File: src/rtl/arb2to1_pkg.sv
// Shared types and constants for the two-requester round-robin arbiter.
// Optional grant counters are enabled by defining ARB2TO1_CNT_EN.
package arb2to1_pkg;

  typedef enum logic {
    EMPTY = 1'b0,
    FULL  = 1'b1
  } state_t;

  localparam logic SEL_D1 = 1'b0;
  localparam logic SEL_D2 = 1'b1;
  localparam int   CNT_W  = 16;

  // Increment that sticks at all-ones instead of wrapping.
  function automatic logic [CNT_W-1:0] sat_inc(input logic [CNT_W-1:0] cnt);
    if (cnt == {CNT_W{1'b1}}) begin
      return cnt;
    end else begin
      return cnt + {{(CNT_W-1){1'b0}}, 1'b1};
    end
  endfunction

endpackage

File: src/rtl/arb2to1_if.sv
// Handshake bundle between two requesters, the arbiter and its consumer.
// The gnt_cnt1/gnt_cnt2 signals exist only when ARB2TO1_CNT_EN is defined.
interface arb2to1_if import arb2to1_pkg::*; #(parameter int n = 32);

  logic         valid1;
  logic [n-1:0] data1;
  logic         ready1;
  logic         valid2;
  logic [n-1:0] data2;
  logic         ready2;
  logic         out_valid;
  logic [n-1:0] out_data;
  logic         out_sel;
  logic         out_ready;
`ifdef ARB2TO1_CNT_EN
  logic [CNT_W-1:0] gnt_cnt1;
  logic [CNT_W-1:0] gnt_cnt2;
`endif

  modport master (
    output valid1, data1, valid2, data2, out_ready,
    input  ready1, ready2, out_valid, out_data, out_sel
`ifdef ARB2TO1_CNT_EN
    , input gnt_cnt1, gnt_cnt2
`endif
  );

  modport slave (
    input  valid1, data1, valid2, data2, out_ready,
    output ready1, ready2, out_valid, out_data, out_sel
`ifdef ARB2TO1_CNT_EN
    , output gnt_cnt1, gnt_cnt2
`endif
  );

endinterface

File: src/rtl/mux2to1.sv
// Plain two-way payload selector: sel=0 picks data1, sel=1 picks data2.
module mux2to1 #(parameter int n = 32) (
  input  logic         sel,
  input  logic [n-1:0] data1,
  input  logic [n-1:0] data2,
  output logic [n-1:0] data_out
);

  // Select between the two payloads.
  always_comb begin
    if (sel) begin
      data_out = data2;
    end else begin
      data_out = data1;
    end
  end

endmodule

File: src/rtl/arb2to1.sv
// Two-requester round-robin arbiter feeding a single registered output slot.
// Defining ARB2TO1_CNT_EN adds saturating per-requester handshake counters.
module arb2to1 import arb2to1_pkg::*; #(parameter int n = 32) (
  input  logic       clk,
  input  logic       rst_n,
  arb2to1_if.slave   bus
);

  state_t       state_r, state_s;
  logic         ptr_r, ptr_s;
  logic [n-1:0] data_r, data_s;
  logic         sel_r, sel_s;
  logic         load_s;
  logic         gnt_s;
  logic         ready1_s, ready2_s;
  logic         hs_s;
  logic [n-1:0] mux_out_s;

  mux2to1 #(.n(n)) u_mux (
    .sel      (gnt_s),
    .data1    (bus.data1),
    .data2    (bus.data2),
    .data_out (mux_out_s)
  );

  // Grant decision: a lone requester wins, a tie goes to the side ptr_r favours.
  always_comb begin
    load_s = 1'b0;
    gnt_s  = ptr_r;
    case (state_r)
      EMPTY:   load_s = 1'b1;
      FULL:    load_s = bus.out_ready;
      default: load_s = 1'b0;
    endcase
    if (bus.valid1 && !bus.valid2) begin
      gnt_s = SEL_D1;
    end else if (bus.valid2 && !bus.valid1) begin
      gnt_s = SEL_D2;
    end else begin
      gnt_s = ptr_r;
    end
    // rst_n gating keeps both readies low for the whole reset window.
    ready1_s = rst_n && load_s && bus.valid1 && (gnt_s == SEL_D1);
    ready2_s = rst_n && load_s && bus.valid2 && (gnt_s == SEL_D2);
    hs_s     = ready1_s || ready2_s;
  end

  // Next-state and output-register update.
  always_comb begin
    state_s = state_r;
    ptr_s   = ptr_r;
    data_s  = data_r;
    sel_s   = sel_r;
    if (hs_s) begin
      state_s = FULL;
      data_s  = mux_out_s;
      sel_s   = gnt_s;
      ptr_s   = ~gnt_s;
    end else if ((state_r == FULL) && bus.out_ready) begin
      state_s = EMPTY;
    end else begin
      state_s = state_r;
    end
  end

  // State, round-robin pointer and output slot registers.
  always_ff @(posedge clk or negedge rst_n) begin
    if (!rst_n) begin
      state_r <= EMPTY;
      ptr_r   <= SEL_D1;
      data_r  <= {n{1'b0}};
      sel_r   <= SEL_D1;
    end else begin
      state_r <= state_s;
      ptr_r   <= ptr_s;
      data_r  <= data_s;
      sel_r   <= sel_s;
    end
  end

  assign bus.ready1    = ready1_s;
  assign bus.ready2    = ready2_s;
  assign bus.out_valid = (state_r == FULL);
  assign bus.out_data  = data_r;
  assign bus.out_sel   = sel_r;

`ifdef ARB2TO1_CNT_EN
  logic [CNT_W-1:0] cnt1_r;
  logic [CNT_W-1:0] cnt2_r;

  // Per-requester handshake counters, sticky at all-ones.
  always_ff @(posedge clk or negedge rst_n) begin
    if (!rst_n) begin
      cnt1_r <= {CNT_W{1'b0}};
      cnt2_r <= {CNT_W{1'b0}};
    end else begin
      if (ready1_s) begin
        cnt1_r <= sat_inc(cnt1_r);
      end
      if (ready2_s) begin
        cnt2_r <= sat_inc(cnt2_r);
      end
    end
  end

  assign bus.gnt_cnt1 = cnt1_r;
  assign bus.gnt_cnt2 = cnt2_r;
`endif

endmodule

File: src/flat_wrapper.sv
// flat-port wrapper written by rule: the top's interface ports become plain ports
module arb2to1_flat import arb2to1_pkg::*;
#(parameter int n = 32)
  (clk, rst_n, bus_valid1, bus_data1, bus_valid2, bus_data2, bus_out_ready, bus_ready1, bus_ready2, bus_out_valid, bus_out_data, bus_out_sel);
  arb2to1_if #(.n(n)) bus_i ();
  input  logic clk;
  input  logic rst_n;
  input wire logic [$bits(bus_i.valid1)-1:0] bus_valid1;
  input wire logic [$bits(bus_i.data1)-1:0] bus_data1;
  input wire logic [$bits(bus_i.valid2)-1:0] bus_valid2;
  input wire logic [$bits(bus_i.data2)-1:0] bus_data2;
  input wire logic [$bits(bus_i.out_ready)-1:0] bus_out_ready;
  output wire logic [$bits(bus_i.ready1)-1:0] bus_ready1;
  output wire logic [$bits(bus_i.ready2)-1:0] bus_ready2;
  output wire logic [$bits(bus_i.out_valid)-1:0] bus_out_valid;
  output wire logic [$bits(bus_i.out_data)-1:0] bus_out_data;
  output wire logic [$bits(bus_i.out_sel)-1:0] bus_out_sel;
  assign bus_i.valid1 = bus_valid1;
  assign bus_i.data1 = bus_data1;
  assign bus_i.valid2 = bus_valid2;
  assign bus_i.data2 = bus_data2;
  assign bus_i.out_ready = bus_out_ready;
  assign bus_ready1 = bus_i.ready1;
  assign bus_ready2 = bus_i.ready2;
  assign bus_out_valid = bus_i.out_valid;
  assign bus_out_data = bus_i.out_data;
  assign bus_out_sel = bus_i.out_sel;
  arb2to1 #(.n(n)) u_core (.clk(clk), .rst_n(rst_n), .bus(bus_i));
endmodule
File: config.mk
export PLATFORM = ihp-sg13g2
export DESIGN_NAME = arb2to1_flat
export DESIGN_NICKNAME = d
export VERILOG_FILES = /design/src/rtl/arb2to1_pkg.sv /design/src/rtl/arb2to1_if.sv /design/src/rtl/mux2to1.sv /design/src/rtl/arb2to1.sv /design/src/flat_wrapper.sv
export SDC_FILE = /design/constraint.sdc
export NUM_CORES = 1
export LEC_CHECK = 0
export BUFFER_PORTS_ARGS = -buffer_cell sg13g2_buf_2
export CORE_MARGIN = 20
export CORE_UTILIZATION = 30
export CTS_BUF_LIST = sg13g2_buf_8
export DETAILED_ROUTE_END_ITERATION = 10
export PLACE_DENSITY = 0.58
export SYNTH_ARGS = -nofsm -noshare
export SYNTH_HDL_FRONTEND = slang
export SYNTH_SLANG_ARGS = --single-unit
File: constraint.sdc
create_clock -name clk -period 1.4 [get_ports clk]
set_input_delay 0.14 -clock clk [delete_from_list [all_inputs] [get_ports clk]]
set_output_delay 0.14 -clock clk [all_outputs]
set_load 0.03 [all_outputs]
# [Word-level counts from Yosys, hierarchy flattened]
# Cells that the tools add are included.
[word_totals] regBits=35 inputBits=69 out_inout_bits=36
[op_classes] n_mux=6 bitwise_logic=2 n_reduce_logical=12
[op_table] cell="32-bit 2-to-1 mux" n=1
[op_table] cell="1-bit logical AND" n=8
[op_table] cell="1-bit 2-to-1 mux" n=4
[op_table] cell="1-bit zero test" n=2
[op_table] cell="1-bit NOT" n=2
[op_table] cell="1-bit one-hot mux with 2 select lines" n=1
[op_table] cell="2-bit nonzero test" n=1
[op_table] cell="1-bit logical OR" n=1

# [Logic depth before layout (Yosys ltp)]
# Gate-level depths: netlist (run 1).
[depth] ltp_word=8 mapped_depth=6

# [Hierarchy]
# A second synthesis (run 1) with hierarchy kept.
[unflattened] cells_unflattened=125 area_unflattened_um2=3385.7
[by_module_without_submodules] module="arb2to1" n_inst=1 cells_per_inst=89 area_per_inst_um2=2620.0 seq_area_each_um2=1714.6
[by_module_without_submodules] module="mux2to1" n_inst=1 cells_per_inst=36 area_per_inst_um2=765.7 seq_area_each_um2=0.0

# [Worst setup path after synthesis (run 1)]
# Ideal clock, no wire load.
[synth_timing] path_type="register -> register" from="reg u_core.state_r (netlist: u_core.bus.out_valid)" to="reg u_core.data_r[0] (netlist: u_core.bus.out_data[0])" setup_time_ns=0.125 arrival_time_ns=0.735 required_time_ns=1.275 path_slack_ns=0.539 path_stages_with_launch=6 path_buffers=2 period_less_slack_ns=0.861 path_cell_list="dfrbpq_1 > nand2b_2 > nand3_1 > buf_4 > buf_2 > a22oi_1"
[synth_between] elab_chain_len=6
[synth_rtl] element="start, declared" line="arb2to1.sv:9" source="state_t state_r, state_s;"
[synth_rtl] element="start signal, assigned" line="arb2to1.sv:74" source="state_r <= state_s;"
[synth_rtl] element="1-bit NOT" line="arb2to1.sv:30" source="case (state_r)"
[synth_rtl] element="1-bit one-hot mux with 2 select lines (*)" line="arb2to1.sv:30"
[synth_rtl] element="1-bit logical AND (*)" line="arb2to1.sv:43, arb2to1.sv:44"
[synth_rtl] element="1-bit logical AND (on tied branches) (2 in a row)" line="arb2to1.sv:43, arb2to1.sv:44"
[synth_rtl] element="1-bit logical OR (*)" line="arb2to1.sv:45" source="hs_s = ready1_s || ready2_s;"
[synth_rtl] element="end signal, assigned" line="arb2to1.sv:71" source="data_r <= {n{1'b0}};"
[synth_rtl] element="end signal, assigned" line="arb2to1.sv:76" source="data_r <= data_s;"
[synth_rtl] element="end, declared" line="arb2to1.sv:11" source="logic [n-1:0] data_r, data_s;"
# Mark *: on every way between the ends. The rest lies on a longest branch, timed or not.
# A chain may end at the register's enable or synchronous reset.

# [Worst setup path in the final report (run 1)]
[layout_timing] from="reg u_core.ptr_r" to="reg u_core.data_r[5] (netlist: u_core.bus.out_data[5])"
[layout_between] elab_chain_len=5
[layout_rtl] element="start, declared" line="arb2to1.sv:10" source="logic ptr_r, ptr_s;"
[layout_rtl] element="start signal, assigned" line="arb2to1.sv:75" source="ptr_r <= ptr_s;"
[layout_rtl] element="1-bit 2-to-1 mux (*)" line="arb2to1.sv:37" source="end else if (bus.valid2 && !bus.valid1) begin"
[layout_rtl] element="1-bit 2-to-1 mux (*)" line="arb2to1.sv:35" source="if (bus.valid1 && !bus.valid2) begin"
[layout_rtl] element="1-bit NOT" line="arb2to1.sv:43" source="ready1_s = rst_n && load_s && bus.valid1 && (gnt_s == SEL_D1);"
[layout_rtl] element="1-bit logical AND" line="arb2to1.sv:43"
[layout_rtl] element="1-bit logical OR" line="arb2to1.sv:45"
# Marks and branches as above.

==> impl_results.md, run 1 <==
* Setup bufs post-CTS at 0
* Die Y at 145 um
* Post-synthesis sequential area ratio at 51.8%
* Tap cells at 0
* Total number of vias at 1713
* Hold Path End: u_core.bus.out_data[13]$_DFFE_PN0P_
* Fill count at 685
* Setup Skew at 1.79 ps
* Initial DRT Pass Iterations at 6
* Share of cells above drive strength 1 at 47.1%
* Combinational Power Share at 25.0%
* Critical path endpoint category: flip-flop
* Layout Nets at 389
* Die X at 145 um
* Final Wtd Congestion at 0.564
* CTS tree: done
* Synth Cell Area at 3310 um^2
* Period utilization at 77.2%
* Status: complete, no violations
* Initial antenna violation count at 0
* CP arrival at 1120 ps
* PortBufs at 104
* CTS resizes at 0
* R2R Path Start: u_core.ptr_r$_DFFE_PN0P_
* Site row count at 27
* Fin Hold WS at 137 ps
* Yosys cell types at 15
* Core footprint at 10700 um^2
* Final hold vios at 0
* Peak VDD IR at 6.44 mV
* Leak Pwr at 414 nW
* Fin cells at 323
* Synth warn at 1
* Max FO, Critical Path at 7
* DIE AREA at 21100 um^2
* WL/cell at 27.7 um
* All-Layer GR Usage at 6.05%
* DR iter-0 viols at 78
* Root buffer cell: buf_8
* Syn Inst Count at 192
* Hold_sp: bus_data2[13]
* P_int at 2.38 mW
* Area delta synth->final at 35.7%
* Antenna Cells at 0
* CP Class: reg2reg
* Post-Route WL at 8.93 mm
* Predominant post-synthesis flop cell: dfrbpq_1
* Final setup fails at 0
* Most frequent cell after synthesis: dfrbpq_1
* Capturing point of the worst reg2reg path: u_core.bus.out_data[5]$_DFFE_PN0P_
* Seq cells post-synth at 35
* Initial Util at 31.0%
* Psw at 873 uW
* RSZ-0062 raised after global routing: false
* Pins Over Slew Limit at 0
* Post-route setup TNS at 0 ps
* Largest cells by area after synthesis: dfrbpq_1, a21oi_2, a22oi_1, nand2_1, inv_1
* Vias per cell at 5.30
* Fmax at 0.925 GHz
* Syn_nets at 261
* DRC Markers at 0
* Synth area leader: dfrbpq_1
* Final ANT Viol Nets at 0
* Transition time of the tightest slew-check pin at 249 ps
* Number of global-route vias before repair at 1934
* Flop pwr share at 51.1%
* First-pass GRT wire length at 13.9 mm
* Post-CTS Hold Fix Bufs at 0
* Worst min path class: in2reg
* Cells on worst reg2reg path at 5
* H-Tree Depth at 3
* Largest net degree at the start of global routing at 9
* CTS clk-pin slew, worst paths at 30 ps
* Max-fanout violation count at 0
* Max-Cap Viols at 0
* Worst Path Required at 1440 ps
* Estimated wirelength of the detail-placed design at 7.39 mm
* Placed Instances at 309
* CTS buffer count at 9
* Final min period at 1080 ps
* Cell Pwr Density at 725 nW/um^2
* Post-synth top area share at 51.8%
* Syn_area_per_cell at 17.3 um^2
* Clock Power Share at 23.8%
* Post-synth top cells: dfrbpq_1, inv_1, nand2_1
* Net Sw Frac at 26.8%
* I/O pin cnt at 105
* Max-slew headroom at 90.1%
* CTS Buffer Depth at 2
* Clk sinks at 35
* Crit start category: flip-flop
* Hold Crit Depth at 3
* Later-pin clock latency in the skew report at 170 ps
* Fin util at 42.1%
* Total gr overflow at 0
* Reg2reg setup slack at 320 ps
## power by group through the flow
stage | registers, mW | clock network (mW) | logic, mW
final | 1.67 | 0.777 | 0.816
after global routing | 1.68 | 0.836 | 0.891
after CTS | 1.67 | 0.796 | 0.831
after detailed placement | 1.68 | 0 | 0.829
after global placement | 1.67 | 0 | 0.819
after floorplan | 1.86 | 0 | 0.327
## worst max-delay path by stage
| stage | start | end | slack [ps] | cells past startpoint |
|---|---|---|---|---|
| after floorplan | u_core.bus.out_valid$_DFFE_PN0P_ | u_core.bus.out_data[0]$_DFFE_PN0P_ | 540 | 5 |
| after global placement | u_core.ptr_r$_DFFE_PN0P_ | u_core.bus.out_data[10]$_DFFE_PN0P_ | 330 | 5 |
| after detailed placement | u_core.ptr_r$_DFFE_PN0P_ | u_core.bus.out_data[5]$_DFFE_PN0P_ | 300 | 5 |
| after CTS | u_core.ptr_r$_DFFE_PN0P_ | u_core.bus.out_data[5]$_DFFE_PN0P_ | 280 | 5 |
| after global routing | u_core.ptr_r$_DFFE_PN0P_ | u_core.bus.out_data[5]$_DFFE_PN0P_ | 200 | 5 |
| final | u_core.ptr_r$_DFFE_PN0P_ | u_core.bus.out_data[5]$_DFFE_PN0P_ | 320 | 5 |
## per-layer routing
layer	GRT usage [%]	up-vias	wire [um]
Metal1	-	934	-
Metal2	15.3	769	4810
Metal3	9.56	10	4080
Metal4	0	0	44
Metal5	0	-	0
## kinds of logic (layout without fill, tap and decap cells)
group	after synthesis	in the layout	synth area share, %
buffers and inverters	47	178	12.1
AOI/OAI and AO/OA	69	69	25.9
and+or+nand+nor	41	41	10.2
DFF	35	35	51.8
## area by class of cell
cell class	instances	area [um^2]	share of cell area, %
Sequential cell	35	1710	38.2
Inverter	33	180	4.00
Timing Repair Buffer	131	1160	25.9
Multi-Input combinational cell	110	1200	26.6
Clock buffer	9	212	4.72
Clock inverter	5	27.2	0.606
## stage by stage
stage	area, um^2	worst slack [ps]	power [mW]
3_3_place_gp	4250	328	2.49
5_1_grt	4490	203	3.41
2_1_floorplan	3310	539	2.19
6_report	4490	319	3.26
3_5_place_dp	4250	301	2.51
4_1_cts	4490	279	3.30
## critical path, stage by stage, from the launching register on
cell      delay (ps)
dfrbpq_1         200
nand2b_2         140
a21oi_2          190
buf_1            240
a21oi_2          100
a22oi_1           80
## cells in the final DEF (no fill, tap or decap)
cell type  synthesis  routed
and4_1             2       2
nand3_1            2       2
a21oi_2           31      31
buf_2              5     108
nor2b_2            1       1
nand2b_2           2       2
inv_1             33      38
a21oi_1            4       4
or2_1              1       1
dfrbpq_1          35      35
buf_8              5      10
nand2_1           33      33
buf_1              0      22
a21o_1             2       2
a22oi_1           32      32
## registers in the layout, indices dropped and copies added, names as in the netlist
signal and count:
u_core.bus.out_valid 1, u_core.ptr_r 1, u_core.bus.out_data 32, u_core.bus.out_sel 1
(Power assumes the default switching activity.)
==> run 2, diff against run 1 <==
- ABC_AREA: unset -> 1
- PLACE_DENSITY: 0.58 -> 0.59
- clock period: 1.4 -> 0.9 ns (I/O delays scaled with it)
==> run 2 against run 1 <==
The flow now finishes with violations (setup timing). Cell count is 33% higher. Total power is 79% higher. Critical path depth is 5 higher. Setup slack worse by 390 ps. Clock skew is 0.71 ps higher. Sequential power is 65% higher. Clock-buffer cell count stayed put. Synthesized cell count is 38% higher. Core utilization is 8.1 points higher. Routed wire length is 19% higher. Sequential share of layout area is 8.5 points lower. Worst hold slack better by 28 ps. Critical path type unchanged. Critical endpoint is now u_core.bus.out_data[7]$_DFFE_PN0P_. Largest cell class is now non-clock buffers.
==> impl_results.md, run 2 <==
* Site row count at 28
* Synth area leader: dfrbpq_1
* Post-synthesis sequential area ratio at 47.9%
* Cell Pwr Density at 1010 nW/um^2
* Setup Skew at 2.51 ps
* DIE AREA at 22300 um^2
* Seq cells post-synth at 35
* Crit-path cells: inv_2 -> nor2_2 -> nor2b_2 -> buf_1 -> nand2_2 -> nand2_2 -> buf_8 -> buf_16 -> nand2_2 -> nand2_2
* Clock Power Share at 20.6%
* Area delta synth->final at 61.6%
* Syn Inst Count at 265
* Share of cells above drive strength 1 at 47.8%
* Largest cells by area after synthesis: dfrbpq_1, nand2_1, nand3_1, buf_1, buf_8
* Fill count at 695
* Synth warn at 1
* Most used cell, CP: nand2_2
* Total number of vias at 2194
* CTS clk-pin slew, worst paths at 30 ps
* Metal2 Routed Length at 5.86 mm
* Transition time of the tightest slew-check pin at 231 ps
* Placed Instances at 393
* Synth Cell Area at 3580 um^2
* CTS Buffer Depth at 2
* Metal4 wire len at 373 um
* Status: finished, violations left
* Final Wtd Congestion at 0.568
* Period utilization at 108%
* All-Layer GR Usage at 6.59%
* Metal3 routed WL at 4.41 mm
* Crit start category: flip-flop
* Final hold vios at 0
* CTS tree: done
* Max FO, Critical Path at 8
* Final min period at 970 ps
* Worst min path class: in2reg
* Post-route setup TNS at -1660 ps
* RSZ-0062 raised after global routing: true
* Psw at 1.59 mW
* P_int at 4.23 mW
* Predominant post-synthesis flop cell: dfrbpq_1
* Syn_nets at 334
* Fin Hold WS at 165 ps
* Number of global-route vias before repair at 2365
* CP arrival at 1020 ps
* DR iter-0 viols at 97
* H-Tree Depth at 3
* Leak Pwr at 406 nW
* CTS buffer count at 9
* Syn_area_per_cell at 13.5 um^2
* Die Y at 149 um
* Worst Path Required at 950 ps
* Combinational Power Share at 32.1%
* First-pass GRT wire length at 15.8 mm
* I/O pin cnt at 105
* Fin cells at 429
* Initial Util at 31.1%
* Root buffer cell: buf_8
* CP max stage cell: dfrbpq_2
* Later-pin clock latency in the skew report at 170 ps
* Most frequent cell after synthesis: nand2_1
* Worst path max stage delay at 190 ps
* Post-synth top cells: nand2_1, nand3_1, dfrbpq_1
* Vias per cell at 5.11
* Largest register FFs at 32
* Peak VDD IR at 26.6 mV
* Layout Nets at 495
* Total gr overflow at 0
* Fmax at 1.03 GHz
* Post-CTS Hold Fix Bufs at 0
* Most common cell after layout, fill and taps aside: buf_2
* Critical path endpoint category: flip-flop
* Yosys cell types at 13
* Post-Route WL at 10.6 mm
* Core footprint at 11500 um^2
* Failing checks: setup timing
* Antenna Cells at 0
* Final ANT Viol Nets at 0
* CP Class: reg2reg
* Most frequent cells in the layout: buf_2, nand2_1, nand3_1
* WL/cell at 24.8 um
* Pins Over Slew Limit at 0
* Final WS setup at -69.6 ps
* Initial antenna violation count at 0
* Estimated wirelength of the detail-placed design at 8.32 mm
* Setup slack at placement at -48.7 ps
* Die X at 149 um
* Clk sinks at 35
* Net Sw Frac at 27.4%
* Tap cells at 0
* Max-fanout violation count at 0
* Final setup fails at 37
* Largest net degree at the start of global routing at 9
* Max-Cap Viols at 0
* Initial DRT Pass Iterations at 4
* Flop pwr share at 47.3%
* Post-synth top area share at 47.9%
* Max-slew headroom at 90.8%
* PortBufs at 104
* DRC Markers at 0
-- run 2: cell types whose count changed after synthesis, moves of 6 or more --
cell	previous run	this run
nand3_1	2	65
nand2_1	33	128
a22oi_1	32	0
nand2_2	0	6
a21oi_2	31	0
buf_1	0	14
inv_1	33	6
-- run 2: critical path, delay by kind of cell, from the launching register on --
kind	cells	cell delay (ps)
buf+inv	4	310
flops	1	190
simple gates	6	360
-- run 2: area by class of cell --
class	count	area (um^2)	share of cell area, %
timing repair buffer	169	2000	34.5
clock inverter	5	27.2	0.470
clock buffer	9	212	3.67
multi-input combinational	205	1790	30.8
inverter	6	49.0	0.846
sequential	35	1720	29.7
-- run 2: logic make-up after synthesis --
family	synth area share, %
simple gates	45.4
flops	47.9
buf+inv	6.23
compound gates	0.507
-- run 2: final timing paths --
check	from	end	slack, ps	cells past startpoint
max	u_core.bus.out_valid$_DFFE_PN0P_	u_core.bus.out_data[7]$_DFFE_PN0P_	-70	10
min	bus_data1[3]	u_core.bus.out_data[3]$_DFFE_PN0P_	160	5
max reg2reg	u_core.bus.out_valid$_DFFE_PN0P_	u_core.bus.out_data[7]$_DFFE_PN0P_	-70	10
min reg2reg	u_core.bus.out_data[29]$_DFFE_PN0P_	u_core.bus.out_data[29]$_DFFE_PN0P_	300	2
max in group asynchronous	rst_n	u_core.bus.out_data[4]$_DFFE_PN0P_	230	4
min in group asynchronous	rst_n	u_core.ptr_r$_DFFE_PN0P_	240	2
-- run 2: per-stage QoR --
| step | utilization, % | area (um^2) | total power [mW] |
|---|---|---|---|
| finish | 50.2 | 5790 | 5.82 |
| floorplan | - | 3580 | 3.63 |
| global route | 50.2 | 5790 | 6.10 |
| detailed placement | 42.2 | 4870 | 4.36 |
| CTS | 48.0 | 5540 | 5.76 |
| global placement | 42.2 | 4870 | 4.35 |
-- run 2: power by group through the flow --
stage          logic (mW)  clock network, mW  registers [mW]
2_1_floorplan       0.525                  0            3.10
3_3_place_gp         1.58                  0            2.77
4_1_cts              1.77               1.23            2.76
3_5_place_dp         1.59                  0            2.77
5_1_grt              2.03               1.29            2.78
6_report             1.87               1.20            2.75
-- run 2: per-layer routing --
metal   share of wire (%)  global-route usage, %  vias to the layer above
Metal5                  0                      0                        -
Metal4                3.5                  0.105                        0
Metal3                 41                   9.78                       49
Metal2                 55                   17.4                      938
Metal1                  -                      -                     1207
-- run 2: repair_timing --
action / 4_1_cts / 5_1_grt
resized for setup: 42 / 40
gates cloned: 0 / 0
pin swaps: 7 / 10
setup endpoints to repair: 30 / 37
setup buffers: 20 / 3
